## config.mk

```make
export PLATFORM = asap7
export DESIGN_NAME = serial_subtractor_8bits
export DESIGN_NICKNAME = d
export VERILOG_FILES = /design/src/rtl/serial_subtractor_8bits.sv
export SDC_FILE = /design/constraint.sdc
export NUM_CORES = 1
export LEC_CHECK = 0
export BUFFER_PORTS_ARGS = -buffer_cell BUFx2_ASAP7_75t_R
export CAP_MARGIN = 10
export CORE_MARGIN = 2
export CORE_UTILIZATION = 45
export CORNER = TC
export DETAILED_ROUTE_END_ITERATION = 8
export PLACE_DENSITY = 0.66
export SLEW_MARGIN = 20
export SYNTH_ARGS = -nofsm -noshare
export SYNTH_HDL_FRONTEND = slang
export SYNTH_SLANG_ARGS = --single-unit
```

## constraint.sdc

```tcl
# times in ps, capacitances in fF
create_clock -name clk -period 390 [get_ports clk]
set_input_delay 78 -clock clk [delete_from_list [all_inputs] [get_ports clk]]
set_output_delay 78 -clock clk [all_outputs]
set_load 2 [all_outputs]
```

## src/rtl/serial_subtractor_8bits.sv

```systemverilog
// Bit-serial A - B - Bin: one difference bit per clock, LSB first, over WIDTH cycles.
// Define SUBTRACTOR_OVF_EN to add the registered signed-overflow output OVF.
//
// state | meaning
// IDLE  | waiting for start, last result held on D/Bout
// SHIFT | producing one difference bit per edge
// DONE  | result just completed, done high for this cycle
module serial_subtractor_8bits #(
  parameter int WIDTH = 8
) (
  input  logic             clk,
  input  logic             rst_n,
  input  logic             start,
  input  logic [WIDTH-1:0] A,
  input  logic [WIDTH-1:0] B,
  input  logic             Bin,
  output logic [WIDTH-1:0] D,
  output logic             Bout,
  output logic             busy,
  output logic             done
`ifdef SUBTRACTOR_OVF_EN
  ,
  output logic             OVF
`endif
);

  localparam int CW = (WIDTH > 1) ? $clog2(WIDTH) : 1;

  typedef enum logic [1:0] {
    IDLE  = 2'd0,
    SHIFT = 2'd1,
    DONE  = 2'd2
  } state_t;

  state_t state, state_nxt;

  logic [WIDTH-1:0] a_q, b_q, p_q;
  logic             borrow_q;
  logic [CW-1:0]    cnt;
  logic             accept, last;
  logic             diff_bit, borrow_nxt;
  logic [WIDTH-1:0] d_new;

`ifdef SUBTRACTOR_OVF_EN
  logic a_msb, b_msb;
`endif

  assign accept = start && (state != SHIFT);
  assign last   = (cnt == CW'(WIDTH - 1));

  // One-bit full subtractor on the current LSBs of the shifting operands.
  assign diff_bit   = a_q[0] ^ b_q[0] ^ borrow_q;
  assign borrow_nxt = (~a_q[0] & b_q[0]) | (~(a_q[0] ^ b_q[0]) & borrow_q);
  assign d_new      = {diff_bit, p_q[WIDTH-1:1]};

  assign busy = (state == SHIFT);
  assign done = (state == DONE);

  always_ff @(posedge clk) begin
    if (!rst_n) state <= IDLE;
    else        state <= state_nxt;
  end

  always_comb begin
    state_nxt = state;
    case (state)
      IDLE:    if (start) state_nxt = SHIFT;
      SHIFT:   if (last)  state_nxt = DONE;
      DONE:    state_nxt = start ? SHIFT : IDLE;
      default: state_nxt = IDLE;
    endcase
  end

  always_ff @(posedge clk) begin
    if (!rst_n) begin
      a_q      <= '0;
      b_q      <= '0;
      p_q      <= '0;
      borrow_q <= 1'b0;
      cnt      <= '0;
      D        <= '0;
      Bout     <= 1'b0;
`ifdef SUBTRACTOR_OVF_EN
      a_msb    <= 1'b0;
      b_msb    <= 1'b0;
      OVF      <= 1'b0;
`endif
    end else if (accept) begin
      a_q      <= A;
      b_q      <= B;
      borrow_q <= Bin;
      cnt      <= '0;
`ifdef SUBTRACTOR_OVF_EN
      a_msb    <= A[WIDTH-1];
      b_msb    <= B[WIDTH-1];
`endif
    end else if (state == SHIFT) begin
      a_q      <= a_q >> 1;
      b_q      <= b_q >> 1;
      borrow_q <= borrow_nxt;
      p_q      <= d_new;
      cnt      <= cnt + CW'(1);
      // Outputs only move on the final bit so partial results never appear.
      if (last) begin
        D    <= d_new;
        Bout <= borrow_nxt;
`ifdef SUBTRACTOR_OVF_EN
        OVF  <= (a_msb ^ b_msb) & (a_msb ^ diff_bit);
`endif
      end
    end
  end

endmodule
```

* Word level (Yosys, flattened, before mapping)
Cells that the tools add are included.
Cells by class: multiplexer cells 10, $add $sub $neg 1, bitwise operators 9, equality and inequality tests 6, reduce and logical (&&, ||, !) cells 7
Operators by type and width (count):
- $mux W8 | 4
- $pmux W2 S3 | 1
- $mux W2 | 2
- $ne A2 B1 Y1 const B | 2
- $not A1 Y1 | 4
- $reduce_and A2 Y1 | 2
- $add A3 B1 Y3 const B | 1
- $eq A3 B3 Y1 const B | 1
- $mux W1 | 3
- $reduce_and A3 Y1 | 1
- $and A1 B1 Y1 | 2
- $eq A2 B1 Y1 const B | 1
- $eq A2 B2 Y1 const B | 1
- $logic_not A2 Y1 | 1
- $ne A2 B2 Y1 const B | 1
- $reduce_bool A2 Y1 | 1
- $reduce_or A2 Y1 | 1
- $xor A1 B1 Y1 | 2
- $logic_and A1 B1 Y1 | 1
- $or A1 B1 Y1 | 1
Storage, ports and cells: logic and storage cells 41, register bits 39

* Longest topological paths before layout
Gate-level depths: netlist of the first run.
depth in word-level cells 6, mapped depth 6, depth with buffers taken out 5

* Worst setup path after synthesis of the first run
Ideal clock, no wire load.
kind reg-to-output, start point register state[0], end point output busy, path buffers 2, arrival 146.8 ps, setup slack 165.2 ps, stages on the path, launching flop included 6, path through DFFHQNx1 > BUFx6f > INVx4 > NAND2x1 > INVx1 > BUFx3
Between the ends: longest elaborated chain between the ends 1
Ends and longest elaborated chain:
- start: declaration | RTL line 35 | state_t state, state_nxt;
- start signal: assignment | RTL line 61 | else state <= state_nxt;
- $eq A2 B1 Y1 | RTL line 56 | assign busy = (state == SHIFT);
- end: declaration | RTL line 19 | output logic busy,
Every way passes these cells.

* Final worst setup path of the first run
start point register state[1], end point output done
Between the ends: longest elaborated chain between the ends 1
Ends and longest elaborated chain:
- $eq A2 B2 Y1 | RTL line 57 | assign done = (state == DONE);
- end: declaration | RTL line 20 | output logic done
Every way passes these cells.

==> results.yml, run 1 <==
power_and_ir_drop:
  clock_power_share_pct: 35.9
  switchingPower_uw: 61.6
  switching_share_pct: 23.6
  p_per_area_nw_per_um2: 8630
  comb_power_share_pct: 15.4
  leakage_uw: 0.0265
  ir_worst_vdd_mv: 2.15
  sequentialPowerShare_pct: 48.8
  p_int_uw: 199
route:
  wirelength_um: 482
  first_pass_iters: 3
  drt_iter0_markers: 70
  via_per_inst: 6.24
  drc: 0
  num_vias: 1816
  wl_per_cell_um: 1.66
  drtAntennaViolNets: 0
die:
  rows: 27
  fp.dieArea_um2: 137
  start_util_pct: 48.0
  die_h_um: 11.7
  coreArea_um2: 55.5
  pin_count: 31
  die_x_um: 11.7
grt:
  grt_pass1_vias: 1617
  grt_pass1_wl_um: 764
  use_m4_pct: 1.98
  top_usage_layer: "M2"
  grtUsagem3_pct: 7.23
  grt_max_degree: 39
  grt-ovfl-total: 0
  use_m2_pct: 9.71
  gr-usage-all-layers_pct: 4.23
timing:
  holdWs_ps: 68.6
  clock_skew_ps: 5.61
  min_period_ps: 336
  max_freq_mhz: 2980
  maxSlewHeadroom_pct: 59.1
  min_period_over_period_pct: 86.1
  hold_viol_final: 0
  setup_violations: 0
  slew_viol_final: 0
  rsz0062_at_grt: "no"
  worstMarginPinSlew_ps: 131
  tns_ps: 0
synthesis:
  synth_top_area_cell: "DFFHQNx1"
  synthCells: 214
  synth_ff_type: "DFFHQNx1"
  syn_area_um2: 26.7
  ys_seq_elements: 38
  synth_top_area_share_pct: 41.6
  yosysWarningCount: 1
  ys_seq_area_share_pct: 41.6
  yosys.cell_types.count: 23
  synth_fp_nets: 235
  synth_area_leaders: "DFFHQNx1 42%, OA211x2 15%, OR3x1 7.5%, AND2x2 6.6%, INVx1 6.2%"
  async_reset_ff_share_pct: 0
  syn_area_per_cell_um2: 0.125
worst_setup_path:
  crit_buf_inv: 2
  arrival_ps: 258
  critPathLaunch: "state[1]$_SDFFE_PN0P_"
  cpMaxStageDelayCell: "DFFHQNx1"
  cp_max_fo: 25
  worstPathRequired_ps: 312
  cp-end-kind: "output pin"
  r2r_setup_slack_ps: 132
  critPathLaunchType: "flop"
  crit_path_max_incr_delay_ps: 88
  path_class: "reg -> out"
  r2r_start: "state[1]$_SDFFE_PN0P_"
  cp_top_family: "flip-flops"
  path_cells: "INVx2, AND2x2, BUFx2"
clock_tree:
  path_clk_slew_ps: 39
  clk_latency_ps: 54
  cts_buffer_depth: 2
  root_buffer: "BUFx2"
  clock_sinks: 38
  cts_hold_buffers: 0
  cts_buffers: 5
  post_cts_resized: 0
  cts_tree: "built"
  htree_levels: 2
  cts_setup_buffers: 0
layout:
  fin_cells: 291
  fillers: 318
  area_growth_pct: 13.3
  drive_gt1_share_pct: 43.5
  diodes: 0
  final_cell_mix: "38 x DFFHQNx1, 38 x INVx1, 35 x BUFx2"
  finish.net_count: 257
flow_run:
  cap_violations: 0
min_path:
  min_from: "A[0]"
  hold_class: "in -> reg"
placed_design:
  dp.cells: 283
  numPortBuffers: 30
  post-dp-hpwl_um: 322
  gp_congestion: 0.529
run_status:
  status: "complete, no violations"
worst min-delay path, cell delays in order:
cell and delay [ps]:
BUFx2 15, AO21x1 18, OA211x2 29
registers in the layout (all words and copies together), names as in the netlist:
| name | flops |
|---|---|
| borrow_q | 1 |
| Bout | 1 |
| state | 2 |
| cnt | 3 |
| p_q | 7 |
| b_q | 8 |
| a_q | 8 |
| D | 8 |
power by group through the flow:
stage	logic (uW)	registers [uW]	clock network, uW
finish	40.0	127	93.5
floorplan	36.7	131	0
CTS	40.0	127	94.6
global placement	39.9	132	0
detailed placement	39.7	132	0
global route	41.9	127	97.5
cells in the mapped netlist (2+ instances only):
| cell | count |
|---|---|
| BUFx3 | 5 |
| BUFx6f | 3 |
| OA21x2 | 2 |
| OR3x1 | 23 |
| OA211x2 | 34 |
| OR4x1 | 8 |
| INVx1 | 38 |
| AND2x2 | 20 |
| AO21x1 | 17 |
| AND4x1 | 3 |
| AND3x1 | 3 |
| DFFHQNx1 | 38 |
| BUFx2 | 10 |
layer usage:
layer,wire length [um],share of wire [%]
M2,205,43
M3,204,42
M4,44,9.1
M5,28,5.8
M6,0,0
M7,0,0
area by class of cell:
type / count / area, um^2 / area share [%]
multi-input combinational: 118 / 12.2 / 40.3
sequential: 38 / 11.1 / 36.7
timing repair buffer: 33 / 2.45 / 8.11
inverter: 40 / 1.81 / 5.99
tap: 54 / 1.57 / 5.21
clock buffer: 8 / 1.12 / 3.72
worst paths after layout:
path / end / cells after the start
worst min-delay path: a_q[0]$_SDFFE_PN0P_ / 3
worst max-delay path: done / 3
worst min register to register: D[2]$_SDFFE_PN0P_ / 2
worst max register to register: b_q[4]$_SDFFE_PN0P_ / 4
cells by family (layout without fill, tap and decap cells):
kind of cell	Yosys count	count (layout)	share of synthesized area, %
and+or+nand+nor	61	61	21.5
buffers and inverters	58	81	12.8
AOI/OAI and AO/OA	56	56	23.4
DFF	38	38	41.6
adders and majority gates	1	1	0.766
stage by stage:
step                      setup WS (ps)  cell area [um^2]  utilization, %  total power, uW
after global placement              106              29.1            52.4              172
after detailed placement            105              29.1            52.4              172
final                              54.2              30.2            54.4              261
after global routing               42.6              30.2            54.4              267
after floorplan                     165              26.7               -              168
after CTS                          52.8              30.2            54.4              262
Power figures use the tool's default switching activity.
==> run 2, diff against run 1 <==
Clock period 390 ps to 410 ps, I/O delays scaled along.
==> run 2 against run 1 <==
Effect of this change: sequential cell count did not move; highest routed layer unchanged; via count rose by 1.8%; worst hold slack improved by 3.9 ps; register-to-register slack gained 17 ps; setup slack improved by 26 ps; critical path type unchanged; first-iteration DRC count decreased by 11%; total power fell by 5.1%; largest power group unchanged; utilization unchanged; global-route usage grew 0.18 points; sequential share of layout area did not move; largest cell class unchanged.
==> results.yml, run 2 (synthesized netlist as in run 1, its figures left out) <==
timing:
  min_period_ps: 330
  worstMarginPinSlew_ps: 128
  setup_violations: 0
  clock_skew_ps: 5.13
  maxSlewHeadroom_pct: 60.1
  tns_ps: 0
  slew_viol_final: 0
  hold_viol_final: 0
  max_freq_mhz: 3030
  min_period_over_period_pct: 80.4
  fin_ws_ps: 80.4
  rsz0062_at_grt: "no"
worst_setup_path:
  reg2regPathDepth: 4
  rr_endpoint: "D[3]$_SDFFE_PN0P_"
  r2r_setup_slack_ps: 149
  cp_max_fo: 13
  critPathLaunchType: "flop"
  crit_path_end: "busy"
  r2r_start: "state[1]$_SDFFE_PN0P_"
  cp-end-kind: "output pin"
  critPathLaunch: "state[0]$_SDFFE_PN0P_"
  arrival_ps: 248
  path_class: "reg -> out"
  worstPathRequired_ps: 328
grt:
  grt-ovfl-total: 0
  grt_max_degree: 39
  grt_pass1_wl_um: 790
  grt_pass1_vias: 1664
  gr-usage-all-layers_pct: 4.40
die:
  rows: 27
  pin_count: 31
  die_h_um: 11.7
  coreArea_um2: 55.5
  start_util_pct: 48.0
  fp.dieArea_um2: 137
  die_x_um: 11.7
route:
  via_per_inst: 6.35
  wl_m2_um: 217
  drc: 0
  num_vias: 1849
  first_pass_iters: 2
  routed-wl-m3_um: 206
  wirelength_um: 492
  drtAntennaViolNets: 0
  wl_per_cell_um: 1.69
  routed-wl-m4_um: 39
  drt_iter0_markers: 62
layout:
  fin_cells: 291
  diodes: 0
  fin_util_pct: 54.4
  finish.net_count: 257
  largestRegisters: "D: 8 flops, a_q: 8 flops, b_q: 8 flops"
  drive_gt1_share_pct: 43.5
  area_growth_pct: 13.3
  final_cell_mix: "38 x DFFHQNx1, 38 x INVx1, 35 x BUFx2"
  fillers: 319
placed_design:
  numPortBuffers: 30
  post-dp-hpwl_um: 326
  gp_congestion: 0.525
  place_ws_ps: 121
  dp.cells: 283
clock_tree:
  cts_buffer_depth: 2
  root_buffer: "BUFx2"
  path_clk_slew_ps: 37
  clk_latency_ps: 53
  cts_setup_buffers: 0
  clock_sinks: 38
  cts_hold_buffers: 0
  htree_levels: 2
  post_cts_resized: 0
  cts_tree: "built"
  cts_buffers: 5
power_and_ir_drop:
  switching_share_pct: 23.5
  comb_power_share_pct: 15.4
  switchingPower_uw: 58.0
  p_per_area_nw_per_um2: 8190
  clock_power_share_pct: 35.7
  sequentialPowerShare_pct: 48.9
  ir_worst_vdd_mv: 3.07
  p_int_uw: 189
  leakage_uw: 0.0265
flow_run:
  cap_violations: 0
min_path:
  hold_class: "in -> reg"
run_status:
  status: "complete, no violations"
run 2: cell counts in the layout (fill, tap and decap cells not counted):
No cell type changed its count.
run 2: area by class of cell:
class | count | area [um^2] | area share, %
Timing Repair Buffer | 33 | 2.45 | 8.11
Sequential cell | 38 | 11.1 | 36.7
Clock buffer | 8 | 1.12 | 3.72
Inverter | 40 | 1.81 | 5.99
Tap cell | 54 | 1.57 | 5.21
Multi-Input combinational cell | 118 | 12.2 | 40.3
run 2: power by group through the flow:
stage	Clock (uW)	Combinational [uW]	Sequential, uW
floorplan	0	34.9	125
global placement	0	38.0	126
detailed placement	0	38.0	126
CTS	89.6	38.2	121
global route	92.6	40.2	121
finish	88.3	38.1	121
run 2: metal layers:
layer  GRT usage (%)  part of all wire, %  vias up
M1                 -                    -      770
M2              10.4                   44      959
M3              7.54                   42       95
M4              1.84                  7.9       25
M5              1.83                  5.7        0
M6                 0                    0        0
M7                 0                    0        -
run 2: stage by stage:
stage                     instance area (um^2)  power, uW  hold slack, ps
after floorplan                           26.7        160            74.1
after global placement                    29.1        164            75.4
after detailed placement                  29.1        164            75.3
after CTS                                 30.2        249            71.2
after global routing                      30.2        254            69.9
final                                     30.2        247            72.5
run 2: critical path: stages, from the launching register on:
cell and delay (ps):
DFFHQNx1 104, INVx4 26, NAND2x1 22, INVx1 16, BUFx2 25
run 2: how the worst min path moves through the flow:
| stage | from | end | depth (start not counted) |
|---|---|---|---|
| 2_1_floorplan | p_q[1]$_SDFFE_PN0P_ | p_q[1]$_SDFFE_PN0P_ | 2 |
| 3_3_place_gp | Bout$_SDFFE_PN0P_ | Bout$_SDFFE_PN0P_ | 2 |
| 3_5_place_dp | D[7]$_SDFFE_PN0P_ | D[7]$_SDFFE_PN0P_ | 2 |
| 4_1_cts | A[0] | a_q[0]$_SDFFE_PN0P_ | 3 |
| 5_1_grt | A[0] | a_q[0]$_SDFFE_PN0P_ | 3 |
| 6_report | A[0] | a_q[0]$_SDFFE_PN0P_ | 3 |
==> run 3, diff against run 2 <==
Clock period 410 ps to 330 ps, I/O delays scaled along.
==> run 3 against run 2 <==
Effect of this change: critical path depth shrank 1; combinational power grew 25%; clock-buffer cell count is the same; global-route usage shrank 0.067 points; via count shrank 0.54%; die area is the same; setup slack lost 60 ps; sequential cell count is the same; clock power shrank 8.7%; non-clock buffer count is the same; clock skew shrank 1.0 ps; register-to-register slack lost 82 ps; critical path type unchanged; critical endpoint is now done.
==> results.yml, run 3 (synthesized netlist as in run 1, its figures left out) <==
clock_tree:
  cts_hold_buffers: 0
  clk_latency_ps: 53
  root_buffer: "BUFx2"
  post_cts_resized: 0
  cts_setup_buffers: 0
  cts_tree: "built"
  path_clk_slew_ps: 35
  htree_levels: 2
  cts_buffer_depth: 2
  cts_buffers: 5
  clock_sinks: 38
layout:
  diodes: 0
  area_growth_pct: 12.1
  drive_gt1_share_pct: 43.5
  finish.net_count: 257
  fillers: 327
  final_cell_mix: "38 x DFFHQNx1, 38 x INVx1, 36 x BUFx2"
  largestRegisters: "D: 8 flops, a_q: 8 flops, b_q: 8 flops"
die:
  die_h_um: 11.7
  fp.dieArea_um2: 137
  die_x_um: 11.7
  rows: 27
  pin_count: 31
  start_util_pct: 48.0
  coreArea_um2: 55.5
route:
  num_vias: 1839
  drtAntennaViolNets: 0
  wl_per_cell_um: 1.67
  first_pass_iters: 3
  via_per_inst: 6.32
  drc: 0
  drt_iter0_markers: 71
  wl_m2_um: 210
  wirelength_um: 485
  routed-wl-m3_um: 208
  routed-wl-m4_um: 41
placed_design:
  gp_congestion: 0.523
  numPortBuffers: 30
  post-dp-hpwl_um: 323
min_path:
  hold_class: "in -> reg"
  hold_depth: 3
  min_from: "A[0]"
  min_to: "a_q[0]$_SDFFE_PN0P_"
grt:
  grt_max_degree: 39
  gr-usage-all-layers_pct: 4.34
  grt-ovfl-total: 0
  grt_pass1_vias: 1627
  grt_pass1_wl_um: 776
worst_setup_path:
  crit_path_max_incr_delay_ps: 99
  r2r_start: "state[1]$_SDFFE_PN0P_"
  critPathLaunch: "state[0]$_SDFFE_PN0P_"
  rr_endpoint: "D[3]$_SDFFE_PN0P_"
  path_cells: "BUFx6f, AND2x2, BUFx2"
  crit_buf_inv: 2
  cp-end-kind: "output pin"
  reg2regPathDepth: 4
  r2r_setup_slack_ps: 68
  cp_top_family: "flip-flops"
  cpMaxStageDelayCell: "DFFHQNx1"
  cp_num_cells: 3
  path_class: "reg -> out"
  worstPathRequired_ps: 264
  cp_max_fo: 26
  critPathLaunchType: "flop"
  arrival_ps: 243
timing:
  slew_viol_final: 0
  min_period_ps: 309
  min_period_over_period_pct: 93.8
  max_freq_mhz: 3230
  rsz0062_at_grt: "no"
  holdWs_ps: 58.0
  tns_ps: 0
  maxSlewHeadroom_pct: 59.1
  hold_viol_final: 0
  setup_violations: 0
  worstMarginPinSlew_ps: 131
  clock_skew_ps: 4.12
power_and_ir_drop:
  ir_worst_vdd_mv: 2.03
  leakage_uw: 0.0260
  p_per_area_nw_per_um2: 9320
flow_run:
  cap_violations: 0
run_status:
  status: "complete, no violations"
[run 3: cell count changes in the layout (fill, tap and decap cells not counted)]
cell,change
BUFx24,-1
BUFx2,+1
BUFx3,-1
BUFx6f,+1
[run 3: worst max path at each step]
stage / endpoint / slack, ps
2_1_floorplan: busy / 117
3_3_place_gp: cnt[1]$_SDFFE_PP0P_ / 58
3_5_place_dp: cnt[1]$_SDFFE_PP0P_ / 57
4_1_cts: done / 19
5_1_grt: busy / 8
6_report: done / 21
[run 3: area by class of cell]
type | count | area, um^2 | share of cell area (%)
clock buffers | 8 | 0.758 | 2.54
inverters | 40 | 1.81 | 6.05
multi-input cells | 118 | 12.2 | 40.7
flip-flops and latches | 38 | 11.1 | 37.1
well taps | 54 | 1.57 | 5.27
repair buffers | 33 | 2.51 | 8.39
[run 3: power breakdown]
part	internal [uW]	total (uW)	switching [uW]
clock network	36.5	80.6	44.1
logic	26.0	47.8	21.8
registers	146	150	3.98
total	209	278	69.9
[run 3: layer usage]
metal  vias up  share of wire (%)  global-route usage (%)
M2         946                 43                    10.1
M5           0                5.4                    1.80
M1         770                  -                       -
M3          95                 43                    7.52
M6           0                  0                       0
M4          28                8.5                    1.93
M7           -                  0                       0
[run 3: stage by stage]
stage	std cells	setup slack (ps)	area (um^2)	util [%]	total power (uW)
finish	291	20.6	29.9	53.8	278
global route	291	8.46	29.9	53.8	287
CTS	291	19.5	29.9	53.8	280
detailed placement	283	56.6	29.1	52.5	204
global placement	283	58.4	29.1	52.5	204
floorplan	214	117	26.7	-	198
[run 3: tightest hold or removal path, delay by kind of cell]
| family | cells | cell delay [ps] |
|---|---|---|
| AO/OA/AOI/OAI | 2 | 47 |
| buffers and inverters | 1 | 15 |
